===== src/rtl/mem_port_arbiter_pkg.sv =====
// Shared types and helpers for the I/D memory port arbiter.
// Optional statistics counters are enabled with the ARB_STATS_EN macro.
package mem_arb_pkg;

  typedef enum logic [1:0] {
    ARB_IDLE = 2'b00,
    ARB_BUSY = 2'b01,
    ARB_DONE = 2'b10
  } arb_state_t;

  typedef enum logic {
    OWN_D = 1'b0,
    OWN_I = 1'b1
  } arb_owner_t;

  localparam int STREAK_W = 4;
  localparam logic [STREAK_W-1:0] STREAK_ZERO = {STREAK_W{1'b0}};
  localparam logic [STREAK_W-1:0] STREAK_ONE  = {{(STREAK_W-1){1'b0}}, 1'b1};

  function automatic logic [STREAK_W-1:0] streak_sat_inc(
    input logic [STREAK_W-1:0] cur,
    input logic [STREAK_W-1:0] lim
  );
    logic [STREAK_W-1:0] res;
    if (cur >= lim) begin
      res = lim;
    end else begin
      res = cur + STREAK_ONE;
    end
    return res;
  endfunction

endpackage


===== src/rtl/mem_port_arbiter_if.sv =====
// Bundles the data-requester, fetch-requester and SRAM-controller buses of the arbiter.
// slave is the arbiter's view; master is the surrounding pipeline and controller.
interface mem_port_arbiter_if #(
  parameter int AW = 32,
  parameter int DW = 32
);

  logic          d_req;
  logic          d_we;
  logic [AW-1:0] d_addr;
  logic [DW-1:0] d_wdata;
  logic [DW-1:0] d_rdata;
  logic          d_ready;

  logic          i_req;
  logic [AW-1:0] i_addr;
  logic [DW-1:0] i_rdata;
  logic          i_ready;

  logic          m_req;
  logic          m_we;
  logic [AW-1:0] m_addr;
  logic [DW-1:0] m_wdata;
  logic [DW-1:0] m_rdata;
  logic          m_ready;

  modport slave (
    input  d_req, d_we, d_addr, d_wdata, i_req, i_addr, m_rdata, m_ready,
    output d_rdata, d_ready, i_rdata, i_ready, m_req, m_we, m_addr, m_wdata
  );

  modport master (
    output d_req, d_we, d_addr, d_wdata, i_req, i_addr, m_rdata, m_ready,
    input  d_rdata, d_ready, i_rdata, i_ready, m_req, m_we, m_addr, m_wdata
  );

endinterface


===== src/rtl/mem_port_arbiter_pick.sv =====
// Combinational pick rule: D has priority until its streak over a waiting I
// reaches MAX_D_STREAK, at which point I is forced through.
module arb_pick
  import mem_arb_pkg::*;
#(
  parameter int MAX_D_STREAK = 4
) (
  input  logic                d_req,
  input  logic                i_req,
  input  logic [STREAK_W-1:0] streak,
  output logic                grant_valid,
  output arb_owner_t          grant_owner,
  output logic [STREAK_W-1:0] streak_next
);

  localparam logic [STREAK_W-1:0] STREAK_LIM = STREAK_W'(MAX_D_STREAK);

  logic force_i_s;

  assign force_i_s = i_req && (streak >= STREAK_LIM);

  // Winner selection and the streak value to commit if this grant is taken.
  always_comb begin
    grant_valid = d_req | i_req;
    grant_owner = OWN_D;
    streak_next = streak;
    if (d_req && !force_i_s) begin
      grant_owner = OWN_D;
      if (i_req) begin
        streak_next = streak_sat_inc(streak, STREAK_LIM);
      end else begin
        streak_next = STREAK_ZERO;
      end
    end else if (i_req) begin
      grant_owner = OWN_I;
      streak_next = STREAK_ZERO;
    end else begin
      grant_owner = OWN_D;
      streak_next = streak;
    end
  end

endmodule


===== src/rtl/mem_port_arbiter.sv =====
// Shares one SRAM controller port between fetch (I) and data (D), one transaction at a time.
// Define ARB_STATS_EN to add the grant/conflict statistics outputs.
module mem_port_arbiter
  import mem_arb_pkg::*;
#(
  parameter int AW           = 32,
  parameter int DW           = 32,
  parameter int MAX_D_STREAK = 4
) (
  input  logic               clk,
  input  logic               rst,
  mem_port_arbiter_if.slave  bus
`ifdef ARB_STATS_EN
  ,
  output logic [31:0]        d_grant_cnt,
  output logic [31:0]        i_grant_cnt,
  output logic [31:0]        conflict_cnt
`endif
);

  localparam logic [1:0] ST_IDLE = ARB_IDLE;
  localparam logic [1:0] ST_BUSY = ARB_BUSY;
  localparam logic [1:0] ST_DONE = ARB_DONE;

  logic [1:0]          state_r;
  logic [STREAK_W-1:0] streak_r;
  arb_owner_t          owner_r;

  logic                m_req_r;
  logic                m_we_r;
  logic [AW-1:0]       m_addr_r;
  logic [DW-1:0]       m_wdata_r;
  logic [DW-1:0]       d_rdata_r;
  logic                d_ready_r;
  logic [DW-1:0]       i_rdata_r;
  logic                i_ready_r;

  logic                grant_valid_s;
  arb_owner_t          grant_owner_s;
  logic [STREAK_W-1:0] streak_next_s;
  logic                grant_fire_s;

  arb_pick #(
    .MAX_D_STREAK (MAX_D_STREAK)
  ) u_pick (
    .d_req       (bus.d_req),
    .i_req       (bus.i_req),
    .streak      (streak_r),
    .grant_valid (grant_valid_s),
    .grant_owner (grant_owner_s),
    .streak_next (streak_next_s)
  );

  assign grant_fire_s = (state_r == ST_IDLE) && grant_valid_s;

  assign bus.m_req   = m_req_r;
  assign bus.m_we    = m_we_r;
  assign bus.m_addr  = m_addr_r;
  assign bus.m_wdata = m_wdata_r;
  assign bus.d_rdata = d_rdata_r;
  assign bus.d_ready = d_ready_r;
  assign bus.i_rdata = i_rdata_r;
  assign bus.i_ready = i_ready_r;

  // Arbitration FSM owning the SRAM command registers and requester responses.
  always_ff @(posedge clk) begin
    if (!rst) begin
      state_r   <= ST_IDLE;
      streak_r  <= STREAK_ZERO;
      owner_r   <= OWN_D;
      m_req_r   <= 1'b0;
      m_we_r    <= 1'b0;
      m_addr_r  <= {AW{1'b0}};
      m_wdata_r <= {DW{1'b0}};
      d_rdata_r <= {DW{1'b0}};
      d_ready_r <= 1'b0;
      i_rdata_r <= {DW{1'b0}};
      i_ready_r <= 1'b0;
    end else begin
      case (state_r)
        ST_IDLE: begin
          if (grant_valid_s) begin
            owner_r  <= grant_owner_s;
            streak_r <= streak_next_s;
            m_req_r  <= 1'b1;
            state_r  <= ST_BUSY;
            if (grant_owner_s == OWN_I) begin
              m_we_r    <= 1'b0;
              m_addr_r  <= bus.i_addr;
              m_wdata_r <= {DW{1'b0}};
            end else begin
              m_we_r    <= bus.d_we;
              m_addr_r  <= bus.d_addr;
              m_wdata_r <= bus.d_wdata;
            end
          end else begin
            state_r <= ST_IDLE;
          end
        end
        ST_BUSY: begin
          // Completion is tied to m_ready only, so a requester dropping req mid-access still gets its pulse.
          if (bus.m_ready) begin
            m_req_r <= 1'b0;
            state_r <= ST_DONE;
            if (owner_r == OWN_I) begin
              i_rdata_r <= bus.m_rdata;
              i_ready_r <= 1'b1;
            end else begin
              d_rdata_r <= bus.m_rdata;
              d_ready_r <= 1'b1;
            end
          end else begin
            state_r <= ST_BUSY;
          end
        end
        ST_DONE: begin
          d_ready_r <= 1'b0;
          i_ready_r <= 1'b0;
          state_r   <= ST_IDLE;
        end
        default: begin
          m_req_r   <= 1'b0;
          d_ready_r <= 1'b0;
          i_ready_r <= 1'b0;
          state_r   <= ST_IDLE;
        end
      endcase
    end
  end

`ifdef ARB_STATS_EN
  // Grant and conflict statistics, free-running and wrapping.
  always_ff @(posedge clk) begin
    if (!rst) begin
      d_grant_cnt  <= 32'd0;
      i_grant_cnt  <= 32'd0;
      conflict_cnt <= 32'd0;
    end else if (grant_fire_s) begin
      if (grant_owner_s == OWN_I) begin
        i_grant_cnt <= i_grant_cnt + 32'd1;
      end else begin
        d_grant_cnt <= d_grant_cnt + 32'd1;
      end
      if (bus.d_req && bus.i_req) begin
        conflict_cnt <= conflict_cnt + 32'd1;
      end else begin
        conflict_cnt <= conflict_cnt;
      end
    end else begin
      d_grant_cnt  <= d_grant_cnt;
      i_grant_cnt  <= i_grant_cnt;
      conflict_cnt <= conflict_cnt;
    end
  end
`endif

endmodule


===== src/flat_wrapper.sv =====
// flat-port wrapper written by rule: the top's interface ports become plain ports
module mem_port_arbiter_flat import mem_arb_pkg::*;
#(
  parameter int AW           = 32,
  parameter int DW           = 32,
  parameter int MAX_D_STREAK = 4
)
  (clk, rst, bus_d_req, bus_d_we, bus_d_addr, bus_d_wdata, bus_i_req, bus_i_addr, bus_m_rdata, bus_m_ready, bus_d_rdata, bus_d_ready, bus_i_rdata, bus_i_ready, bus_m_req, bus_m_we, bus_m_addr, bus_m_wdata);
  mem_port_arbiter_if #(.AW(AW), .DW(DW)) bus_i ();
  input  logic clk;
  input  logic rst;
  input wire logic [$bits(bus_i.d_req)-1:0] bus_d_req;
  input wire logic [$bits(bus_i.d_we)-1:0] bus_d_we;
  input wire logic [$bits(bus_i.d_addr)-1:0] bus_d_addr;
  input wire logic [$bits(bus_i.d_wdata)-1:0] bus_d_wdata;
  input wire logic [$bits(bus_i.i_req)-1:0] bus_i_req;
  input wire logic [$bits(bus_i.i_addr)-1:0] bus_i_addr;
  input wire logic [$bits(bus_i.m_rdata)-1:0] bus_m_rdata;
  input wire logic [$bits(bus_i.m_ready)-1:0] bus_m_ready;
  output wire logic [$bits(bus_i.d_rdata)-1:0] bus_d_rdata;
  output wire logic [$bits(bus_i.d_ready)-1:0] bus_d_ready;
  output wire logic [$bits(bus_i.i_rdata)-1:0] bus_i_rdata;
  output wire logic [$bits(bus_i.i_ready)-1:0] bus_i_ready;
  output wire logic [$bits(bus_i.m_req)-1:0] bus_m_req;
  output wire logic [$bits(bus_i.m_we)-1:0] bus_m_we;
  output wire logic [$bits(bus_i.m_addr)-1:0] bus_m_addr;
  output wire logic [$bits(bus_i.m_wdata)-1:0] bus_m_wdata;
  assign bus_i.d_req = bus_d_req;
  assign bus_i.d_we = bus_d_we;
  assign bus_i.d_addr = bus_d_addr;
  assign bus_i.d_wdata = bus_d_wdata;
  assign bus_i.i_req = bus_i_req;
  assign bus_i.i_addr = bus_i_addr;
  assign bus_i.m_rdata = bus_m_rdata;
  assign bus_i.m_ready = bus_m_ready;
  assign bus_d_rdata = bus_i.d_rdata;
  assign bus_d_ready = bus_i.d_ready;
  assign bus_i_rdata = bus_i.i_rdata;
  assign bus_i_ready = bus_i.i_ready;
  assign bus_m_req = bus_i.m_req;
  assign bus_m_we = bus_i.m_we;
  assign bus_m_addr = bus_i.m_addr;
  assign bus_m_wdata = bus_i.m_wdata;
  mem_port_arbiter #(.AW(AW), .DW(DW), .MAX_D_STREAK(MAX_D_STREAK)) u_core (.clk(clk), .rst(rst), .bus(bus_i));
endmodule

===== config.mk =====
export PLATFORM = asap7
export DESIGN_NAME = mem_port_arbiter_flat
export DESIGN_NICKNAME = d
export VERILOG_FILES = /design/src/rtl/mem_port_arbiter_pkg.sv /design/src/rtl/mem_port_arbiter_if.sv /design/src/rtl/mem_port_arbiter_pick.sv /design/src/rtl/mem_port_arbiter.sv /design/src/flat_wrapper.sv
export SDC_FILE = /design/constraint.sdc
export NUM_CORES = 1
export LEC_CHECK = 0
export ABC_AREA = 0
export BUFFER_PORTS_ARGS = -buffer_cell BUFx2_ASAP7_75t_R
export CORE_ASPECT_RATIO = 0.5
export CORE_MARGIN = 0.5
export CORE_UTILIZATION = 50
export CORNER = BC
export CTS_BUF_LIST = BUFx4_ASAP7_75t_R BUFx8_ASAP7_75t_R
export DETAILED_ROUTE_END_ITERATION = 8
export GPL_ROUTABILITY_DRIVEN = 0
export PLACE_DENSITY = 0.85
export SETUP_SLACK_MARGIN = 20.0
export SYNTH_ARGS = -nofsm -noshare
export SYNTH_HDL_FRONTEND = slang
export SYNTH_SLANG_ARGS = --single-unit

===== constraint.sdc =====
# times in ps, capacitances in fF
create_clock -name clk -period 240 [get_ports clk]
set_input_delay 36 -clock clk [delete_from_list [all_inputs] [get_ports clk]]
set_output_delay 36 -clock clk [all_outputs]
set_load 1 [all_outputs]

* Yosys cells after proc, flatten, opt, wreduce, memory -nomap -nowiden
Index checks and enable logic that the tools add are counted.
Cells by class: add/subtract/negate cells 1, multipliers 0, divide/modulo/power cells 0, order comparisons 1, equality and inequality tests 6, shift operators 0, muxes and demuxes 21, bitwise gates (word level) 4, reduce and logical (&&, ||, !) cells 12
Operators by type and width (number):
- $mux W32 | 2
- $reduce_and A3 Y1 | 6
- $mux W4 | 4
- $mux W1 | 10
- $add A4 B1 Y4 const B | 1
- $ge A4 B3 Y1 const B | 1
- $ne A2 B1 Y1 const B | 2
- $ne A2 B2 Y1 const B | 2
- $pmux W1 S2 | 2
- $pmux W2 S2 | 1
- $not A1 Y1 | 3
- $pmux W1 S3 | 1
- $eq A2 B1 Y1 const B | 1
- $eq A2 B2 Y1 const B | 1
- $logic_and A1 B1 Y1 | 2
- $logic_not A2 Y1 | 1
- $mux W2 | 1
- $reduce_and A2 Y1 | 1
- $reduce_bool A2 Y1 | 1
- $logic_not A1 Y1 | 1
- $or A1 B1 Y1 | 1
Word-level totals: flip-flop bits (word level) 139, latch bits 0, memory bits (writable) 0, ROM bits 0, input bits 134, output and inout bits 132, logic and storage cells 56, memories kept 0

* Longest topological paths before layout
Gate-level depths: netlist of the first run.
depth in word-level cells 6, depth in mapped cells 6, depth with buffers taken out 3

* By module
A second synthesis of the first run with hierarchy kept.
Unflattened totals: cells, all modules 715, area total of the unflattened synthesis 92.408 µm²
By module, submodules not included:
- mem_port_arbiter | times used 1, cells an instance 702, area each 91.140 µm², seq. area each 40.532 µm²
- arb_pick | times used 1, cells an instance 13, area each 1.268 µm², seq. area each 0.000 µm²

* Least setup slack after synthesis of the first run
No wires, ideal clock.
path type register to register, start point reg u_core.state_r[1], end point reg u_core.m_wdata_r[22] (netlist: u_core.bus.m_wdata[22]), setup time 15.4 ps, arrival time 151.8 ps, data required time 224.6 ps, setup slack 72.8 ps, stages on the path, launching flop included 7, path buffers 3, period minus slack after synthesis 167.2 ps, path through DFFHQNx1 > BUFx3 > OA211x2 > BUFx6f > NOR2x1 > BUFx2 > AO32x1
Between the ends: word-level cells in the longest chain between the ends 2
RTL lines:
- start, declared | line mem_port_arbiter.sv:25 | logic [1:0] state_r;
- start signal, assigned | line mem_port_arbiter.sv:68 | state_r <= ST_IDLE;
- start signal, assigned | line mem_port_arbiter.sv:86 | state_r <= ST_BUSY;
- start signal, assigned | line mem_port_arbiter.sv:97 | state_r <= ST_IDLE;
- $logic_not A2 Y1
- $reduce_and A2 Y1 (no line)
- end signal, assigned | line mem_port_arbiter.sv:74 | m_wdata_r <= {DW{1'b0}};
- end signal, assigned | line mem_port_arbiter.sv:90 | m_wdata_r <= {DW{1'b0}};
- end signal, assigned | line mem_port_arbiter.sv:94 | m_wdata_r <= bus.d_wdata;
- end, declared | line mem_port_arbiter.sv:32 | logic [DW-1:0] m_wdata_r;
Every way passes these cells. A chain may end at the register's enable or synchronous reset.

* Final worst setup path of the first run
start point reg u_core.state_r[1], end point reg u_core.m_addr_r[9] (netlist: u_core.bus.m_addr[9])
Between the ends: word-level cells in the longest chain between the ends 2
RTL lines:
- $logic_not A2 Y1
- $reduce_and A2 Y1 (no line)
- end signal, assigned | line mem_port_arbiter.sv:73 | m_addr_r <= {AW{1'b0}};
- end signal, assigned | line mem_port_arbiter.sv:89 | m_addr_r <= bus.i_addr;
- end signal, assigned | line mem_port_arbiter.sv:93 | m_addr_r <= bus.d_addr;
- end, declared | line mem_port_arbiter.sv:31 | logic [AW-1:0] m_addr_r;
Every way passes these cells.

==> results of run 1 <==
-- tightest hold or removal path, delay by kind of cell --
kind	cells	cell delay [ps]
AO/OA/AOI/OAI	2	26
buffers and inverters	1	10
-- area by class of cell --
type	count	area, um^2	area share
clock inverters	14	1.98	0.0171
flip-flops and latches	138	40.2	0.348
multi-input cells	349	37.6	0.325
well taps	68	1.98	0.0171
inverters	143	6.25	0.0541
repair buffers	325	24.6	0.212
clock buffers	18	3.08	0.0266
-- cell usage in the layout (no fill, tap or decap), types with 2 or more instances in the layout --
| cell type | n |
|---|---|
| OR4x1 | 31 |
| NAND2x1 | 34 |
| AO32x1 | 34 |
| OA21x2 | 101 |
| AO21x1 | 2 |
| BUFx8 | 17 |
| INVx1 | 143 |
| OA211x2 | 65 |
| BUFx6f | 4 |
| INVx5 | 3 |
| OR5x1 | 33 |
| AND3x1 | 3 |
| INVx2 | 2 |
| DFFHQNx1 | 138 |
| OAI21x1 | 34 |
| AND4x1 | 3 |
| AND5x1 | 2 |
| CKINVDCx5p33 | 3 |
| BUFx2 | 306 |
| BUFx3 | 14 |
| INVx4 | 3 |
| AND2x2 | 3 |
-- logic make-up (layout without fill, tap and decap cells) --
| family | after synthesis | after routing | share of synthesized area |
|---|---|---|---|
| buf+inv | 216 | 500 | 0.131 |
| flops | 138 | 138 | 0.449 |
| compound gates | 238 | 238 | 0.293 |
| simple gates | 111 | 111 | 0.126 |
-- how the worst max path moves through the flow --
stage                       from                endpoint  slack [ps]  cells past startpoint
2_1_floorplan  u_core.state_r[1]  u_core.bus.m_wdata[22]          73                      6
3_3_place_gp   u_core.state_r[1]  u_core.bus.m_wdata[17]          48                      3
3_5_place_dp   u_core.state_r[1]    u_core.bus.m_addr[9]          43                      4
4_1_cts        u_core.state_r[1]    u_core.bus.m_addr[9]          44                      4
5_1_grt        u_core.state_r[1]    u_core.bus.m_addr[9]          26                      4
6_report       u_core.state_r[1]    u_core.bus.m_addr[9]          20                      4
-- flip-flops by register name, summed over array words and instances, names as in the netlist --
| name | cells |
|---|---|
| u_core.bus.i_ready | 1 |
| u_core.bus.d_ready | 1 |
| u_core.bus.m_req | 1 |
| u_core.bus.i_rdata | 32 |
| u_core.bus.m_wdata | 32 |
| u_core.bus.m_addr | 32 |
| u_core.streak_r | 3 |
| u_core.owner_r | 1 |
| u_core.bus.d_rdata | 32 |
| u_core.bus.m_we | 1 |
| u_core.state_r | 2 |
-- through the flow --
step	cells	hold slack [ps]	util	cell area, um^2	total power, uW
floorplan	703	36.7	-	89.6	1320
global placement	982	43.0	0.622	108	1460
detailed placement	982	43.3	0.622	108	1460
CTS	1048	1.21	0.666	115	2220
global route	1055	0.404	0.669	116	2270
finish	1055	2.62	0.669	116	2220
-- cell usage after synthesis --
master and instances:
AND2x2 3, AND3x1 3, AND4x1 3, AND5x1 2
AO21x1 2, AO32x1 34, AOI211x1 1, AOI21x1 1
BUFx2 66, BUFx3 5, BUFx4f 1, BUFx6f 1
DFFHQNx1 138, INVx1 143, NAND2x1 34, NAND3x1 1
NOR2x1 1, OA211x2 65, OA21x2 101, OAI21x1 34
OR4x1 31, OR5x1 33
-- where the power goes --
part,internal [uW],switching (uW)
logic,244,232
registers,961,20.7
clock network,372,394
-- what timing repair did --
action                     in CTS  in global routing
setup endpoints to repair       0                  0
hold buffers                   34                  7
hold endpoints to repair       34                  7
-- per-layer routing --
| layer | track usage | wire [um] |
|---|---|---|
| M7 | 0.00252 | 4 |
| M3 | 0.255 | 1060 |
| M2 | 0.249 | 718 |
| M5 | 0.0555 | 150 |
| M6 | 0 | 0 |
| M4 | 0.0305 | 169 |
==> results.sh, run 1 <==
export IMPL_reg2reg_from="u_core.state_r[1]"
export IMPL_grtUsageTotal=0.121
export IMPL_hold_depth=3
export IMPL_slew_headroom=0.612
export IMPL_tightest_slew_ps=124
export IMPL_synthesis_nets=837
export IMPL_drive_gt1_frac=0.533
export IMPL_overflow=0
export IMPL_dpl_hpwl_um=1450
export IMPL_ios=266
export IMPL_reg2reg_depth=4
export IMPL_cts_setup_buffers=0
export IMPL_drc_errors=0
export IMPL_yosys_warnings=1
export IMPL_fmax_mhz=4540
export IMPL_chipWidth_um=19.9
export IMPL_crit_type="reg -> reg"
export IMPL_power_per_cell_area_mw_per_mm2=19200
export IMPL_fin_crit_ps=220
export IMPL_nFillCells=843
export IMPL_clock_latency_ps=56
export IMPL_min_from="bus_d_addr[1]"
export IMPL_cp_start_kind="flop"
export IMPL_avgSynthCellArea_um2=0.127
export IMPL_synth_seq_cells=138
export IMPL_io_buffer_count=265
export IMPL_start_util=0.518
export IMPL_ctsResizeCount=0
export IMPL_rows=34
export IMPL_nNetsFinal=1108
export IMPL_endpoint_kind="flop"
export IMPL_dp_slack_ps=43.2
export IMPL_grt_pass1_wl_um=3310
export IMPL_maxCapViolCount=0
export IMPL_skew_ps=3.29
export IMPL_fin_crit_sh=0.918
export IMPL_die_area_um2=209
export IMPL_die_h_um=10.5
export IMPL_critPathTopFamily="compound AO/OA/AOI/OAI gates"
export IMPL_critPathSlowestCell="DFFHQNx1"
export IMPL_rr_endpoint="u_core.bus.m_addr[9]"
export IMPL_dr_total_vias=7718
export IMPL_cts_htree_levels=4
export IMPL_cts_buffers=17
export IMPL_syn2layout_area_growth_pct=29.1
export IMPL_peakVddDrop_mv=6.66
export IMPL_min_to="u_core.bus.m_addr[1]"
export IMPL_setup_violations=0
export IMPL_post_drt_via_cell_ratio=7.32
export IMPL_crit_top_cell="OA21x2"
export IMPL_cts_buffer_depth=2
export IMPL_power_leakage_uw=0.0708
export IMPL_cts_sinks=138
export IMPL_first_pass_iters=4
export IMPL_ant_nets=0
export IMPL_antenna_cells=0
export IMPL_synth_area_leader_cell="DFFHQNx1"
export IMPL_finalSetupTns_ps=0
export IMPL_critPathMaxFanout=52
export IMPL_fin_ws_ps=19.8
export IMPL_cp_required_ps=292
export IMPL_wirelength_um=2110
export IMPL_clk_pin_slew_ps=15
export IMPL_core_um2=173
export IMPL_cp_slowest_stage_delay_ps=56
export IMPL_crit_chain="OA211x2 -> BUFx24 -> OA21x2 -> OA21x2"
export IMPL_wl_per_cell_um=2.00
export IMPL_synth_area_leaders="DFFHQNx1, OA21x2, OA211x2"
export IMPL_cts_tree="built"
export IMPL_initialDrtViolationCount=223
export IMPL_root_buffer="BUFx4"
export IMPL_synth_top_cell_area_share=0.449
export IMPL_drv_slew=0
export IMPL_hold_class="in -> reg"
export IMPL_crit_buf_inv=1
export IMPL_r2r_setup_slack_ps=20
export IMPL_arrival_ps=272
export IMPL_yosysSeqAreaShare=0.449
export IMPL_grt_pass1_vias=7488
export IMPL_rsz0062_at_grt="false"
export IMPL_netlist_area_um2=89.6
export IMPL_synth_cell_types=22
export IMPL_hold_viol=0
export IMPL_syn_instance_count=703
export IMPL_grt_max_degree=66
export IMPL_outcome="complete, no violations"
(Power assumes the default switching activity.)
==> inputs of run 2 (changes only) <==
--- a/config.mk
+++ b/config.mk
@@ -16,3 +16,5 @@
 export GPL_ROUTABILITY_DRIVEN = 0
+export HOLD_SLACK_MARGIN = 8.0
 export PLACE_DENSITY = 0.85
+export RECOVER_POWER = 25
 export SETUP_SLACK_MARGIN = 20.0
--- a/constraint.sdc
+++ b/constraint.sdc
@@ -4,2 +4,2 @@
 set_output_delay 36 -clock clk [all_outputs]
-set_load 1 [all_outputs]
+set_load 10 [all_outputs]
==> run 2 against run 1 <==
Final cell count is 8.1% higher. Routed wire length is 8.7% higher. Total power is 11% higher. Critical path type unchanged. Largest power group unchanged. Critical endpoint is now u_core.bus.m_addr[11]. Core utilization is 3.6 points higher.
==> results.sh, run 2 (synthesized netlist as in run 1, its figures left out) <==
export IMPL_cts_tree="built"
export IMPL_setup_violations=0
export IMPL_rows=34
export IMPL_finalSetupTns_ps=0
export IMPL_final_area_um2=122
export IMPL_cp_required_ps=295
export IMPL_root_buffer="BUFx4"
export IMPL_switching_share=0.349
export IMPL_clock_latency_ps=57
export IMPL_drc_errors=0
export IMPL_dpl_cell_area_um2=108
export IMPL_crit_type="reg -> reg"
export IMPL_endpoint_kind="flop"
export IMPL_final_cell_mix="BUFx2, INVx1, DFFHQNx1"
export IMPL_die_h_um=10.5
export IMPL_ios=266
export IMPL_p_sw_uw=863
export IMPL_chipWidth_um=19.9
export IMPL_arrival_ps=285
export IMPL_pwr_share_comb=0.291
export IMPL_grtUsageTotal=0.131
export IMPL_fin_crit_ps=230
export IMPL_wl_per_cell_um=2.01
export IMPL_wirelength_um=2290
export IMPL_cts_buffers=17
export IMPL_slew_headroom=0.480
export IMPL_hold_class="in -> reg"
export IMPL_ant_nets=0
export IMPL_wl_m4_um=203
export IMPL_fin_crit_sh=0.959
export IMPL_grt_max_degree=66
export IMPL_initialDrtViolationCount=258
export IMPL_fmax_mhz=4340
export IMPL_nNetsFinal=1193
export IMPL_power_leakage_uw=0.0745
export IMPL_cts_buffer_depth=2
export IMPL_grt_pass1_wl_um=3560
export IMPL_core_um2=173
export IMPL_antenna_cells=0
export IMPL_dr_total_vias=8242
export IMPL_critPathMaxFanout=52
export IMPL_io_buffer_count=265
export IMPL_clk_pin_slew_ps=14
export IMPL_start_util=0.518
export IMPL_outcome="complete, no violations"
export IMPL_die_area_um2=209
export IMPL_first_pass_iters=4
export IMPL_peakVddDrop_mv=7.04
export IMPL_drive_gt1_frac=0.570
export IMPL_cts_htree_levels=4
export IMPL_hold_viol=0
export IMPL_tightest_slew_ps=166
export IMPL_wl_m2_um=746
export IMPL_intPower_uw=1610
export IMPL_maxCapViolCount=0
export IMPL_drv_slew=0
export IMPL_final_common_cell="BUFx2"
export IMPL_rsz0062_at_grt="false"
export IMPL_m3WireLength_um=1170
export IMPL_dpl_hpwl_um=1450
export IMPL_power_per_cell_area_mw_per_mm2=20300
export IMPL_grt_pass1_vias=7948
export IMPL_clockPowerShare=0.311
export IMPL_syn2layout_area_growth_pct=36.0
export IMPL_overflow=0
export IMPL_post_drt_via_cell_ratio=7.23
export IMPL_skew_ps=3.90
export IMPL_cts_sinks=138
export IMPL_p_seq_frac=0.398
export IMPL_cp_start_kind="flop"
-- run 2: final timing paths --
path,cells after the start,from,slack (ps),endpoint
hold / removal,4,bus_i_addr[3],9,u_core.bus.m_addr[3]
setup reg to reg,5,u_core.state_r[1],10,u_core.bus.m_addr[11]
hold reg to reg,2,u_core.bus.m_wdata[3],44,u_core.bus.m_wdata[3]
setup / recovery,5,u_core.state_r[1],10,u_core.bus.m_addr[11]
-- run 2: stage by stage --
stage,hold slack (ps),power [uW],std cells,setup slack (ps),utilization
6_report,8.56,2470,1140,9.74,0.704
5_1_grt,8.20,2520,1140,17.6,0.704
4_1_cts,8.16,2450,1124,33.6,0.698
3_5_place_dp,43.3,1670,982,43.2,0.622
3_3_place_gp,43.0,1660,982,48.0,0.622
2_1_floorplan,36.7,1530,703,72.9,-
-- run 2: worst max-delay path, stage by stage (launching register included) --
cell	delay (ps)
DFFHQNx1	57
OA211x2	51
BUFx24	28
OA21x2	34
OA21x2	13
BUFx2	13
-- run 2: cell type report --
type / count / area, um^2
inverters: 143 / 6.25
multi-input cells: 349 / 37.6
fillers: 777 / 51.1
flip-flops and latches: 138 / 40.2
clock buffers: 18 / 3.08
clock inverters: 14 / 1.98
well taps: 68 / 1.98
repair buffers: 410 / 30.7
-- run 2: layer usage --
metal,part of all wire,GRT usage
M7,0.0013,0.00196
M6,0,0
M5,0.073,0.0593
M4,0.089,0.0319
M3,0.51,0.284
M2,0.33,0.262
-- run 2: power groups by stage --
| stage | Sequential (uW) | Combinational (uW) | Clock, uW |
|---|---|---|---|
| after floorplan | 1010 | 521 | 0 |
| after global placement | 1010 | 655 | 0 |
| after detailed placement | 1010 | 660 | 0 |
| after CTS | 982 | 704 | 769 |
| after global routing | 984 | 739 | 795 |
| final | 982 | 720 | 769 |
-- run 2: timing repair --
item                                    in CTS  in global routing
setup buffers                                0                  3
resized for setup                            0                  1
hold buffers                               110                 13
endpoints found under the setup margin       0                  4
hold endpoints to repair                    68                 13
==> inputs of run 3 (changes only) <==
CORE_ASPECT_RATIO = 2   (was 0.5)
==> run 3 against run 2 <==
Clock power down 3.8%. Final cell count up 6.5%. Die area stayed put. Combinational power grew 0.6%. First-iteration DRC count fell by 21%. Final area grew 1.1%.
==> results.sh, run 3 (synthesized netlist as in run 1, its figures left out) <==
export IMPL_drc_errors=0
export IMPL_final_area_um2=123
export IMPL_start_util=0.512
export IMPL_ios=266
export IMPL_cts_buffer_depth=2
export IMPL_ant_nets=0
export IMPL_rows=69
export IMPL_clock_latency_ps=58
export IMPL_hold_class="in -> reg"
export IMPL_skew_ps=3.66
export IMPL_chipWidth_um=10.5
export IMPL_cts_tree="built"
export IMPL_nNetsFinal=1198
export IMPL_crit_type="reg -> reg"
export IMPL_finalSetupTns_ps=0
export IMPL_power_per_cell_area_mw_per_mm2=19900
export IMPL_m3WireLength_um=1280
export IMPL_cts_sinks=138
export IMPL_fmax_mhz=4680
export IMPL_arrival_ps=268
export IMPL_peakVddDrop_mv=6.88
export IMPL_setup_violations=0
export IMPL_rsz0062_at_grt="false"
export IMPL_die_area_um2=209
export IMPL_cp_required_ps=294
export IMPL_outcome="complete, no violations"
export IMPL_hold_depth=3
export IMPL_slew_headroom=0.457
export IMPL_overflow=0
export IMPL_drive_gt1_frac=0.572
export IMPL_final_common_cell="BUFx2"
export IMPL_first_pass_iters=4
export IMPL_cp_start_kind="flop"
export IMPL_highest_layer="M5"
export IMPL_core_um2=175
export IMPL_endpoint_kind="flop"
export IMPL_wl_m4_um=213
export IMPL_clk_pin_slew_ps=14
export IMPL_cts_htree_levels=4
export IMPL_fin_crit_ps=214
export IMPL_wl_per_cell_um=1.95
export IMPL_hold_ws_ps=14.0
export IMPL_hold_viol=0
export IMPL_power_leakage_uw=0.0742
export IMPL_cts_buffers=17
export IMPL_dr_total_vias=8329
export IMPL_grt_pass1_vias=7774
export IMPL_reg2reg_depth=5
export IMPL_antenna_cells=0
export IMPL_syn2layout_area_growth_pct=37.5
export IMPL_critPathMaxFanout=42
export IMPL_grtUsageTotal=0.136
export IMPL_root_buffer="BUFx4"
export IMPL_ctsResizeCount=0
export IMPL_post_drt_via_cell_ratio=6.86
export IMPL_maxCapViolCount=0
export IMPL_die_h_um=19.9
export IMPL_dpl_hpwl_um=1500
export IMPL_final_cell_mix="BUFx2, INVx1, DFFHQNx1"
export IMPL_grt_max_degree=79
export IMPL_io_buffer_count=265
export IMPL_wirelength_um=2360
export IMPL_wl_m2_um=693
export IMPL_fin_crit_sh=0.890
export IMPL_drv_slew=0
export IMPL_totalPowerFinal_uw=2450
export IMPL_tightest_slew_ps=174
export IMPL_dpl_cell_area_um2=109
export IMPL_grt_pass1_wl_um=3650
export IMPL_initialDrtViolationCount=205
run 3: through the flow:
step                utilization  setup slack (ps)  cells
CTS                       0.700              30.7   1205
floorplan                     -              72.9    703
global placement          0.624              43.4   1049
detailed placement        0.624              39.8   1049
global route              0.704              23.6   1214
finish                    0.704              26.3   1214
run 3: critical path: stages, from the launching register on:
cell and delay (ps):
DFFHQNx1 55, OA211x2 52, BUFx6f 31, OA21x2 30, OA21x2 13, BUFx2 13
run 3: power by group:
group	internal (uW)	switching, uW	leakage [uW]	total, uW
logic	273	450	0.0482	724
registers	962	20.2	0.0225	982
clock network	365	375	0.00356	740
run 3: path summary, 6_finish.rpt:
| path | endpoint | slack, ps | startpoint |
|---|---|---|---|
| worst max register to register | u_core.bus.m_addr[17] | 26 | u_core.state_r[1] |
| worst min-delay path | u_core.bus.d_rdata[18] | 14 | bus_m_rdata[18] |
| worst min register to register | u_core.bus.m_wdata[24] | 44 | u_core.bus.m_wdata[24] |
| worst max-delay path | u_core.bus.m_addr[17] | 26 | u_core.state_r[1] |
run 3: layout make-up:
class	count	area, um^2
fill	819	51.9
sequential	138	40.2
multi-input combinational	349	37.6
timing repair buffer	415	30.8
inverter	143	6.25
tap	138	4.02
clock buffer	18	3.08
clock inverter	13	1.18
run 3: routing by layer:
metal	GRT usage	vias to the layer above
M6	0	0
M7	0	-
M4	0.0341	202
M1	-	3174
M5	0.0647	0
M3	0.309	670
M2	0.249	4283
run 3: what timing repair did:
item	4_1_cts	5_1_grt
endpoints found under the setup margin	0	0
setup buffers	0	0
hold endpoints to repair	68	9
hold buffers	125	9
